`src/rtl/exc_return_ctrl.sv`:
```
// Return-from-exception controller: nested saved-PC stack,
// pipeline drain sequencing and PC redirect on rfe.
module exc_return_ctrl #(
  parameter int DEPTH        = 4,
  parameter int DRAIN_CYCLES = 2
) (
  input  logic        clk,
  input  logic        reset,
  input  logic [31:0] iar_in,
  input  logic        iar_valid,
  input  logic        rfe,
  input  logic        stall,
  output logic [31:0] pc_out,
  output logic        pc_sel,
  output logic        flush,
  output logic        int_en,
  output logic [2:0]  depth,
  output logic        rfe_err,
  output logic        ovf_err
);

  localparam logic [1:0] IDLE     = 2'd0;
  localparam logic [1:0] DRAIN    = 2'd1;
  localparam logic [1:0] REDIRECT = 2'd2;

  localparam logic [2:0] DMAX  = 3'(DEPTH);
  localparam logic [2:0] DLOAD = 3'(DRAIN_CYCLES - 1);

  logic [1:0]  state_q, state_d;
  logic [2:0]  cnt_q, cnt_d;
  logic [2:0]  depth_q, depth_d;
  logic [31:0] stack_q [DEPTH];
  logic [31:0] stack_d [DEPTH];
  logic        int_en_q, int_en_d;
  logic        rfe_err_q, rfe_err_d;
  logic        ovf_err_q, ovf_err_d;
  logic [31:0] top;

  // Top-of-stack read; empty stack reads as zero.
  always_comb begin
    top = 32'h0;
    for (int i = 0; i < DEPTH; i++) begin
      if (3'(i + 1) == depth_q) top = stack_q[i];
    end
  end

  assign pc_out  = top;
  assign flush   = (state_q == DRAIN) || (state_q == REDIRECT);
  assign pc_sel  = (state_q == REDIRECT) && !iar_valid && !reset;
  assign int_en  = int_en_q;
  assign depth   = depth_q;
  assign rfe_err = rfe_err_q;
  assign ovf_err = ovf_err_q;

  // Next-state: a new exception always wins over a pending return.
  always_comb begin
    state_d   = state_q;
    cnt_d     = cnt_q;
    depth_d   = depth_q;
    stack_d   = stack_q;
    int_en_d  = int_en_q;
    rfe_err_d = rfe_err_q;
    ovf_err_d = ovf_err_q;
    if (iar_valid) begin
      state_d  = IDLE;
      cnt_d    = 3'd0;
      int_en_d = 1'b0;
      if (depth_q < DMAX) begin
        for (int i = 0; i < DEPTH; i++) begin
          if (3'(i) == depth_q) stack_d[i] = iar_in;
        end
        depth_d = depth_q + 3'd1;
      end else begin
        ovf_err_d = 1'b1;
      end
    end else begin
      unique case (state_q)
        IDLE: begin
          if (rfe) begin
            if (depth_q != 3'd0) begin
              state_d = DRAIN;
              cnt_d   = DLOAD;
            end else begin
              rfe_err_d = 1'b1;
            end
          end
        end
        DRAIN: begin
          if (!stall) begin
            if (cnt_q == 3'd0) state_d = REDIRECT;
            else cnt_d = cnt_q - 3'd1;
          end
        end
        REDIRECT: begin
          state_d = IDLE;
          if (depth_q != 3'd0) begin
            depth_d = depth_q - 3'd1;
            if (depth_q == 3'd1) int_en_d = 1'b1;
          end
        end
        default: state_d = IDLE;
      endcase
    end
  end

  // State registers with synchronous reset.
  always_ff @(posedge clk) begin
    if (reset) begin
      state_q   <= IDLE;
      cnt_q     <= 3'd0;
      depth_q   <= 3'd0;
      int_en_q  <= 1'b1;
      rfe_err_q <= 1'b0;
      ovf_err_q <= 1'b0;
      for (int i = 0; i < DEPTH; i++) stack_q[i] <= 32'h0;
    end else begin
      state_q   <= state_d;
      cnt_q     <= cnt_d;
      depth_q   <= depth_d;
      int_en_q  <= int_en_d;
      rfe_err_q <= rfe_err_d;
      ovf_err_q <= ovf_err_d;
      for (int i = 0; i < DEPTH; i++) stack_q[i] <= stack_d[i];
    end
  end

endmodule

```
`config.mk`:
```
export PLATFORM = asap7
export DESIGN_NAME = exc_return_ctrl
export DESIGN_NICKNAME = d
export VERILOG_FILES = /design/src/rtl/exc_return_ctrl.sv
export SDC_FILE = /design/constraint.sdc
export NUM_CORES = 1
export LEC_CHECK = 0
export ABC_CLOCK_PERIOD_IN_PS = 380
export BUFFER_PORTS_ARGS = -buffer_cell BUFx4_ASAP7_75t_R
export CORE_MARGIN = 1
export CORE_UTILIZATION = 60
export CORNER = BC
export DETAILED_ROUTE_END_ITERATION = 12
export GPL_TIMING_DRIVEN = 0
export PLACE_DENSITY = 0.84
export SETUP_SLACK_MARGIN = 2.0
export SLEW_MARGIN = 30
export SYNTH_ARGS = -nofsm -noshare
export SYNTH_HDL_FRONTEND = slang
export SYNTH_SLANG_ARGS = --single-unit
```
`constraint.sdc`:
```
# times in ps, capacitances in fF
create_clock -name clk -period 380 [get_ports clk]
set_input_delay 38 -clock clk [delete_from_list [all_inputs] [get_ports clk]]
set_output_delay 38 -clock clk [all_outputs]
set_load 2 [all_outputs]
```
# ---- Yosys cells after proc, flatten, opt, wreduce, memory -nomap -nowiden
# Index checks and enable logic that the tools add are counted.
# W data, S select, Z words.
dict set report classes {
  n_addsub 3
  magnitude_cmp 1
  eq_ne 13
  mux 22
  n_bitwise 3
  n_reduce_logical 24
}
# cell count
set op_table {}
lappend op_table {{$mux W32} 4}
lappend op_table {{$mux W3} 8}
lappend op_table {{$reduce_and A3 Y1} 6}
lappend op_table {{$mux W2} 4}
lappend op_table {{$ne A2 B2 Y1 const B} 4}
lappend op_table {{$reduce_and A4 Y1} 2}
lappend op_table {{$reduce_bool A2 Y1} 4}
lappend op_table {{$eq A2 B3 Y1 const A} 2}
lappend op_table {{$logic_not A3 Y1} 2}
lappend op_table {{$pmux W3 S2} 1}
lappend op_table {{$sub A3 B1 Y3 const B} 2}
lappend op_table {{$reduce_and A5 Y1} 1}
lappend op_table {{$mux W1} 4}
lappend op_table {{$ne A2 B1 Y1 const B} 2}
lappend op_table {{$pmux W2 S2} 1}
lappend op_table {{$add A3 B1 Y3 const B} 1}
lappend op_table {{$eq A1 B3 Y1 const A} 1}
lappend op_table {{$eq A3 B1 Y1 const B} 1}
lappend op_table {{$eq A3 B3 Y1 const A} 1}
lappend op_table {{$lt A3 B3 Y1 const B} 1}
lappend op_table {{$not A1 Y1} 3}
lappend op_table {{$reduce_bool A3 Y1} 1}
lappend op_table {{$eq A2 B1 Y1 const B} 1}
lappend op_table {{$eq A2 B2 Y1 const B} 1}
lappend op_table {{6 further kinds} 8}
dict set report totals {
  ff_bits 139
}

# ---- Depth between registers and ports, before layout
# Gate-level depths: netlist of run 1.
dict set report depth {
  ltp_word 5
  mapped_depth 7
  depth_no_buf 4
}

# ---- Worst setup path after synthesis of run 1
# No wires, ideal clock.
dict set report synth_path {
  kind {reg2out}
  startpoint {register depth_q[0], in the netlist depth[0]}
  endpoint {output port pc_out[12]}
  arrival_time_ps 160.7
  required_ps 342.0
  path_slack_ps 181.3
  path_stages_with_launch 6
  path_buffers 2
  path_cell_list {DFFHQNx1 -> BUFx4f -> INVx4 -> AND3x1 -> BUFx3 -> AO221x1}
}
dict set report synth_via {
  elab_chain_cells 5
  word_cells_on_any_way 8
  classes_between {4 x eq/ne; 4 x mux}
}
# item line
set synth_lines {}
lappend synth_lines {{from (decl)} 31} ;# logic [2:0] depth_q, depth_d;
lappend synth_lines {{from (signal assigned)} 119} ;# depth_q <= depth_d;
lappend synth_lines {{$eq A1 B3 Y1} 43} ;# if (3'(i + 1) == depth_q) top = stack_q[i];
lappend synth_lines {{$mux W32 (3 in series)} 43}
lappend synth_lines {{$mux W32 (*)} 43}
lappend synth_lines {{to (decl)} 13} ;# output logic [31:0] pc_out,
# Mark *: on every way between the ends. The rest lies on a longest branch, timed or not.

# ---- Worst setup path in the final report of run 1
dict set report layout_path {
  startpoint {register depth_q[0], in the netlist depth[0]}
  endpoint {output port pc_out[29]}
}
# The elaborated chain is that of the path after synthesis.

==> results of run 1 <==
report_power, final:
part           leakage, nW  internal, W  switching (W)
clock                 5.13     0.000374       0.000230
sequential            22.7     0.000592      0.0000205
combinational         46.7     0.000102      0.0000966
total                 74.6      0.00107       0.000347
synth_stat cells, types with 2 or more instances:
library cell / n
BUFx4f: 4
OR3x1: 5
INVx1: 74
OAI21x1: 12
DFFHQNx1: 139
OAI22x1: 17
INVx2: 2
AO221x1: 20
OR2x2: 14
OR5x1: 2
AND5x1: 4
AOI21x1: 3
BUFx12f: 5
AO222x2: 12
NAND2x1: 116
BUFx6f: 13
OR4x1: 4
BUFx3: 12
NAND2x2: 2
AND2x2: 4
BUFx2: 29
OA211x2: 134
AND3x1: 6
AO21x1: 24
OA21x2: 4
AND4x1: 3
NOR2x1: 10
AOI211x1: 2
registers in the layout (all words and copies together) (netlist names):
signal	flops
int_en	1
state_q	2
ovf_err	1
rfe_err	1
cnt_q	3
depth	3
stack_q	128
critical path, stage by stage (launching register included):
cell and delay, ps:
DFFHQNx1 53, BUFx4f 27, INVx4 15, AND3x1 41, BUFx3 28, AO221x1 22, BUFx4 19
final timing paths:
path | from | to | slack (ps) | cells past startpoint
max reg2reg | depth[0]$_SDFFE_PP0P_ | stack_q[24]$_SDFFE_PP0P_ | 189 | 6
max | depth[0]$_SDFFE_PP0P_ | pc_out[29] | 66 | 6
min reg2reg | cnt_q[2]$_SDFFE_PP0P_ | cnt_q[2]$_SDFFE_PP0P_ | 40 | 1
min | iar_in[4] | stack_q[100]$_SDFFE_PP0P_ | 3 | 2
cells by family after synthesis:
group | synth area share (%)
flops | 43.0
xor+xnor | 0.170
compound gates | 29.5
buf+inv | 11.0
simple gates | 16.4
what timing repair did:
item                                    CTS  global route
endpoints found under the setup margin    0             0
hold buffers                              2            14
endpoints found under the hold margin     2            32
area by class of cell:
class,instances,area [µm²]
timing repair buffer,91,8.82
clock inverter,8,0.612
inverter,78,3.51
multi-input combinational,401,43.4
clock buffer,23,4.90
tap,92,2.68
sequential,139,40.5
buffer,63,6.84
fill,766,43.6
through the flow:
stage / std cells / power (W) / hold WS [ps] / area [µm²]
after floorplan: 681 / 0.000769 / 32.7 / 94.3
after global placement: 848 / 0.000819 / 36.2 / 105
after detailed placement: 848 / 0.000822 / 36.7 / 105
after CTS: 881 / 0.00141 / 1.03 / 110
after global routing: 895 / 0.00144 / 0.0221 / 111
final: 895 / 0.00142 / 3.14 / 111
layer usage:
layer,track usage [%],up-vias,part of all wire (%),routed length [µm]
M1,-,2636,-,-
M2,30.0,3885,35,789
M3,25.6,595,49,1090
M4,3.23,85,12,275
M5,3.80,0,3.1,70
M6,0,0,0,0
M7,0,-,0,0
==> results.md, run 1 <==
* Status: completed
* Initial core utilization at 60.9%
* CTS root buf: BUFx4
* Setup TNS at 0 ps
* Antenna viol nets, final at 0
* Seq cells post-synth at 139
* Die W at 14.5 µm
* Worst setup slack after layout at 66.1 ps
* Worst EP arrival at 276 ps
* FP Rows at 46
* Power Density at 12,700 nW/µm²
* GPL Wtd Cong at 0.574
* Hold Vio Cnt, Final at 0
* Final WL at 2230 µm
* Number of vias per cell at 8.05
* WL per Instance at 2.49 µm
* Number of max-cap violations at 0
* Commonest non-fill, non-tap cells in the layout: DFFHQNx1 (139), OA211x2 (134), NAND2x1 (116)
* Worst-path maximum fanout at 10
* Max clock buf depth at 2
* CTS Buf Count at 17
* IO Count at 77
* 1st-iter DRT viols at 243
* Most common cell after layout, fill and taps aside: DFFHQNx1
* Crit end category: output pin
* Vias in the first global route at 6,566
* Post-CTS resize count at 0
* Top cells by area, synth: DFFHQNx1 (43%), OA211x2 (17%), NAND2x1 (11%), INVx1 (3.4%), AO221x1 (3.1%)
* Core area at 155 µm²
* Post-layout util at 71.9%
* Final nets at 828
* Tightest Hold Check Type: input port to register
* Synthesized area at 94.3 µm²
* CP Class: register to output pin
* First-pass GRT wire length at 3400 µm
* GR Overflow Total at 0
* RSZ-0062 raised after global routing: false
* DR pass1 iterations at 4
* Critical Path Start Type: register
* Worst Tran Pin Value at 56.5 ps
* Leakage at 74.6 nW
* Top FF cell, synth: DFFHQNx1
* Diode count at 0
* Final setup skew at 3.11 ps
* Final setup viols at 0
* Ratio of cells with drive above 1 in the final layout at 44.8%
* Seq/Total Area, Yosys at 43.0%
* Rel. slew slack at 82.3%
* Post-synthesis cell type count at 33
* Post-Syn Nets at 718
* Clk Latency, worst-skew pair at 61 ps
* Final period utilization at 82.6%
* Synth Warn # at 1
* Max Clk Rate at 3190 MHz
* CTS tree: done
* HPWL Detailed at 1500 µm
* Max-slew violation count at 0
* Synthesized instance count at 681
* H-Tree Level Count at 4
* Pre-CTS WS at 138 ps
* Post-CTS setup repair buffer count at 0
* GR Util All Layers at 12.9%
* VDD IR max at 0.00388 V
* Min Tclk post-route at 314 ps
* Synth async-reset ratio at 0%
* Post-Synthesis Mean Instance Area at 0.138 µm²
* # DRC at 0
* Most area-hungry cell type in the Yosys netlist: DFFHQNx1
* Die ar. at 211 µm²
* Largest net degree at the start of global routing at 17
* Top cell type's share of synthesized area at 43.0%
* Vias at 7,201
* Critical Path RT at 342 ps
* Buffers on Ports at 75
* Die H at 14.5 µm
* # clock sinks at 139
* Clk slew on worst S/H paths at 13 ps
* Syn-to-layout area delta at 18.0%
Note: power is estimated with default switching activity, not from simulation.
==> run 2, diff against run 1 <==
Settings changed: ABC_CLOCK_PERIOD_IN_PS 380 to 270, CORE_UTILIZATION 60 to 53, PLACE_DENSITY 0.84 to 0.78.
Clock period 380 ps to 270 ps, I/O delays scaled along.
==> results.md, run 2 (synthesized netlist as in run 1, its figures left out) <==
* 1st-iter DRT viols at 167
* Commonest non-fill, non-tap cells in the layout: DFFHQNx1 (138), OA211x2 (134), NAND2x1 (116)
* GR Util All Layers at 12.5%
* Fillers at 815
* Placed instance area at 105 µm²
* Number of max-cap violations at 0
* Rel. slew slack at 83.1%
* CP Class: register to output pin
* R2R depth at 8
* # clock sinks at 139
* Biggest register: stack_q
* Critical Path RT at 243 ps
* Worst Tran Pin Value at 54.0 ps
* Placed instance count at 854
* Core area at 176 µm²
* Status: completed
* Critical Path Start Type: register
* Hold path depth at 4
* H-Tree Level Count at 4
* Initial core utilization at 53.7%
* Design area at 117 µm²
* Most common cell after layout, fill and taps aside: DFFHQNx1
* HPWL Detailed at 1520 µm
* Die W at 15.3 µm
* Diode count at 0
* GR Overflow Total at 0
* Final WL at 2370 µm
* Sequential standard cell area at 40.5 µm²
* Cell Count, Final, Fillers Out at 955
* Antenna viol nets, final at 0
* WL per Instance at 2.48 µm
* Syn-to-layout area delta at 24.5%
* Multi-input logic area at 43.8 µm²
* Max-slew violation count at 0
* Clk slew on worst S/H paths at 13 ps
* Vias at 7,423
* GPL Wtd Cong at 0.565
* Max Clk Rate at 3780 MHz
* Crit end category: output pin
* Largest net degree at the start of global routing at 17
* CTS Buf Count at 17
* Hold_ws at 2.20 ps
* Final period utilization at 98.0%
* Max FFs per register at 128
* Worst-path maximum fanout at 5
* Worst EP arrival at 238 ps
* Max clock buf depth at 2
* CTS root buf: BUFx4
* Final setup viols at 0
* DR pass1 iterations at 4
* Buffers on Ports at 75
* Hold Vio Cnt, Final at 0
* Ratio of cells with drive above 1 in the final layout at 48.7%
* Post-layout util at 66.8%
* Vias in the first global route at 6,966
* CTS tree: done
* IO Count at 77
* Clk Latency, worst-skew pair at 65 ps
* Min Tclk post-route at 265 ps
* Die ar. at 235 µm²
* Tightest Hold Check Type: input port to register
* RSZ-0062 raised after global routing: true
* VDD IR max at 0.00699 V
* First-pass GRT wire length at 3610 µm
* FP Rows at 49
* Number of vias per cell at 7.77
* Final setup skew at 6.04 ps
* Leakage at 80.6 nW
* Final nets at 881
* Die H at 15.3 µm
* # DRC at 0
* Power Density at 17,900 nW/µm²
-- run 2: cell count changes in the layout (fill, tap and decap cells not counted), sizes merged --
cell | previous run | this run
BUF | 177 | 231
-- run 2: final timing paths --
check                   startpoint                        to  slack [ps]
max          depth[0]$_SDFFE_PP0P_                 pc_out[0]           5
min                          stall   state_q[1]$_SDFFE_PP0P_           2
max reg2reg  depth[2]$_SDFFE_PP0P_  stack_q[72]$_SDFFE_PP0P_          69
min reg2reg  cnt_q[2]$_SDFFE_PP0P_     cnt_q[2]$_SDFFE_PP0P_          40
-- run 2: what timing repair did --
item / 4_1_cts / 5_1_grt
setup buffers: 12 / 4
hold buffers: 37 / 17
pin swaps: 0 / 3
endpoints found under the setup margin: 31 / 30
cloned: 0 / 1
resized for setup: 14 / 15
endpoints found under the hold margin: 133 / 44
-- run 2: where the power goes --
group          internal (W)  switching [W]
Sequential         0.000833      0.0000285
Clock              0.000586       0.000352
Combinational      0.000165       0.000143
-- run 2: per-stage QoR --
stage | TNS (ps) | power, W | worst slack, ps
2_1_floorplan | 0 | 0.00108 | 82.3
3_3_place_gp | 0 | 0.00115 | 34.9
3_5_place_dp | 0 | 0.00116 | 35.9
4_1_cts | 0 | 0.00209 | 2.97
5_1_grt | -6.00 | 0.00214 | -1.68
6_report | 0 | 0.00211 | 5.33
-- run 2: cell type report --
class                           instances  area share, %
Timing Repair Buffer                  146           11.5
Clock inverter                          8          0.645
Inverter                               78           2.99
Multi-Input combinational cell        401           37.2
Clock buffer                           24           4.58
Sequential cell                       139           34.5
Buffer                                 61           6.13
Tap cell                               98           2.43
-- run 2: worst max-delay path, cell delays in order, from the launching register on --
cell	delay, ps
DFFHQNx2	48
BUFx3	18
NAND2x2	12
OR2x6	22
BUFx6f	17
NOR2x1	8
AO221x1	25
BUFx4	21
-- run 2: layer usage --
| layer | wire, µm | vias to the layer above | track usage (%) |
|---|---|---|---|
| M1 | - | 2743 | - |
| M2 | 799 | 3999 | 27.6 |
| M3 | 1180 | 598 | 25.8 |
| M4 | 314 | 83 | 3.77 |
| M5 | 72 | 0 | 3.45 |
| M6 | 0 | 0 | 0 |
| M7 | 0 | - | 0 |
==> run 3, diff against run 2 <==
Settings changed: PLACE_DENSITY 0.78 to 0.77, TNS_END_PERCENT set to 5.
==> results.md, run 3 (synthesized netlist as in run 1, its figures left out) <==
* Clk Latency, worst-skew pair at 63 ps
* Commonest non-fill, non-tap cells in the layout: DFFHQNx1 (138), OA211x2 (134), NAND2x1 (116)
* Crit end category: output pin
* Rel. slew slack at 83.2%
* Final nets at 882
* Total power at 0.00209 W
* Largest net degree at the start of global routing at 17
* Syn-to-layout area delta at 25.4%
* Die ar. at 235 µm²
* Status: completed
* Clk slew on worst S/H paths at 13 ps
* M3 GRT Util at 25.3%
* CTS tree: done
* Worst Tran Pin Value at 53.7 ps
* Vias at 7,457
* CP Class: register to output pin
* Worst EP arrival at 240 ps
* # DRC at 0
* Critical Path RT at 243 ps
* H-Tree Level Count at 4
* M4 GRT Util at 3.90%
* IO Count at 77
* Antenna viol nets, final at 0
* Vias in the first global route at 6,913
* Number of vias per cell at 7.80
* DR pass1 iterations at 4
* Fillers at 841
* HPWL Detailed at 1540 µm
* Final WL at 2410 µm
* WL per Instance at 2.53 µm
* Worst-path maximum fanout at 6
* VDD IR max at 0.00561 V
* 1st-iter DRT viols at 181
* Final setup skew at 3.88 ps
* M2 usage at 27.4%
* Die W at 15.3 µm
* RSZ-0062 raised after global routing: true
* Leakage at 82.2 nW
* Power Density at 17,700 nW/µm²
* CTS Buf Count at 17
* Most common cell after layout, fill and taps aside: DFFHQNx1
* # clock sinks at 139
* Critical Path Start Type: register
* Global route hottest layer: M2
* GPL Wtd Cong at 0.556
* Diode count at 0
* Max clock buf depth at 2
* Min Tclk post-route at 267 ps
* Hold_ws at 3.25 ps
* GR Util All Layers at 12.3%
* First-pass GRT wire length at 3570 µm
* CTS root buf: BUFx4
* Initial core utilization at 53.7%
* Ratio of cells with drive above 1 in the final layout at 49.1%
* Setup TNS at 0 ps
* Hold Vio Cnt, Final at 0
* Tightest Hold Check Type: input port to register
* GR Overflow Total at 0
* Core area at 176 µm²
* Die H at 15.3 µm
* FP Rows at 49
* Placed instance area at 105 µm²
* Max-slew violation count at 0
* Buffers on Ports at 75
* Number of max-cap violations at 0
* Max Clk Rate at 3750 MHz
* Final period utilization at 98.8%
* Final setup viols at 0
* Max FFs per register at 128
* Design area at 118 µm²
* Biggest register: stack_q
run 3: cell types whose count changed in the layout (fill, tap and decap cells not counted), sizes merged:
| cell | before | now |
|---|---|---|
| BUF | 231 | 233 |
| INV | 86 | 84 |
| AND3 | 6 | 7 |
run 3: per-layer routing:
layer  part of all wire (%)  routed length, µm
M3                       50               1210
M6                        0                  0
M5                      2.2                 54
M4                       13                324
M2                       34                825
M7                        0                  0
run 3: through the flow:
stage,instances,utilization [%],setup WS (ps)
5_1_grt,956,67.3,-1.93
4_1_cts,926,65.1,-2.86
6_report,956,67.3,3.16
3_5_place_dp,854,59.6,36.5
3_3_place_gp,854,59.6,36.2
2_1_floorplan,681,-,82.3
run 3: final cells by class:
class	instances	area [µm²]	area share (%)
multi-input combinational	402	44.0	37.2
sequential	139	40.5	34.3
timing repair buffer	143	13.7	11.6
buffer	63	7.55	6.38
clock buffer	27	5.57	4.71
inverter	78	3.57	3.02
tap	98	2.86	2.42
clock inverter	5	0.423	0.357
timing repair inverter	1	0.0875	0.0739
run 3: critical path, stage by stage, from the launching register on:
cell      delay (ps)
DFFHQNx1          44
BUFx6f            18
NAND2x2            9
OR2x2             18
BUFx6f            15
BUFx12f           15
OAI22x1            9
AO221x1           24
BUFx4             20
run 3: worst paths after layout:
path / from / slack [ps] / end / cells after the start
hold reg to reg: cnt_q[2]$_SDFFE_PP0P_ / 39 / cnt_q[2]$_SDFFE_PP0P_ / 1
setup / recovery: depth[2]$_SDFFE_PP0P_ / 3 / pc_out[8] / 8
hold / removal: iar_in[10] / 3 / stack_q[10]$_SDFFE_PP0P_ / 3
setup reg to reg: depth[2]$_SDFFE_PP0P_ / 69 / stack_q[120]$_SDFFE_PP0P_ / 8
run 3: where the power goes:
group | internal, W | total (W) | switching (W)
Combinational | 0.000170 | 0.000317 | 0.000147
Sequential | 0.000834 | 0.000863 | 0.0000294
Clock | 0.000582 | 0.000910 | 0.000328
Total | 0.00159 | 0.00209 | 0.000504
run 3: repair_timing:
item,4_1_cts,5_1_grt
hold buffers,37,3
endpoints found under the setup margin,31,31
gates cloned,0,6
endpoints found under the hold margin,133,3
pin swaps,0,9
resized for setup,16,45
setup buffers,3,21
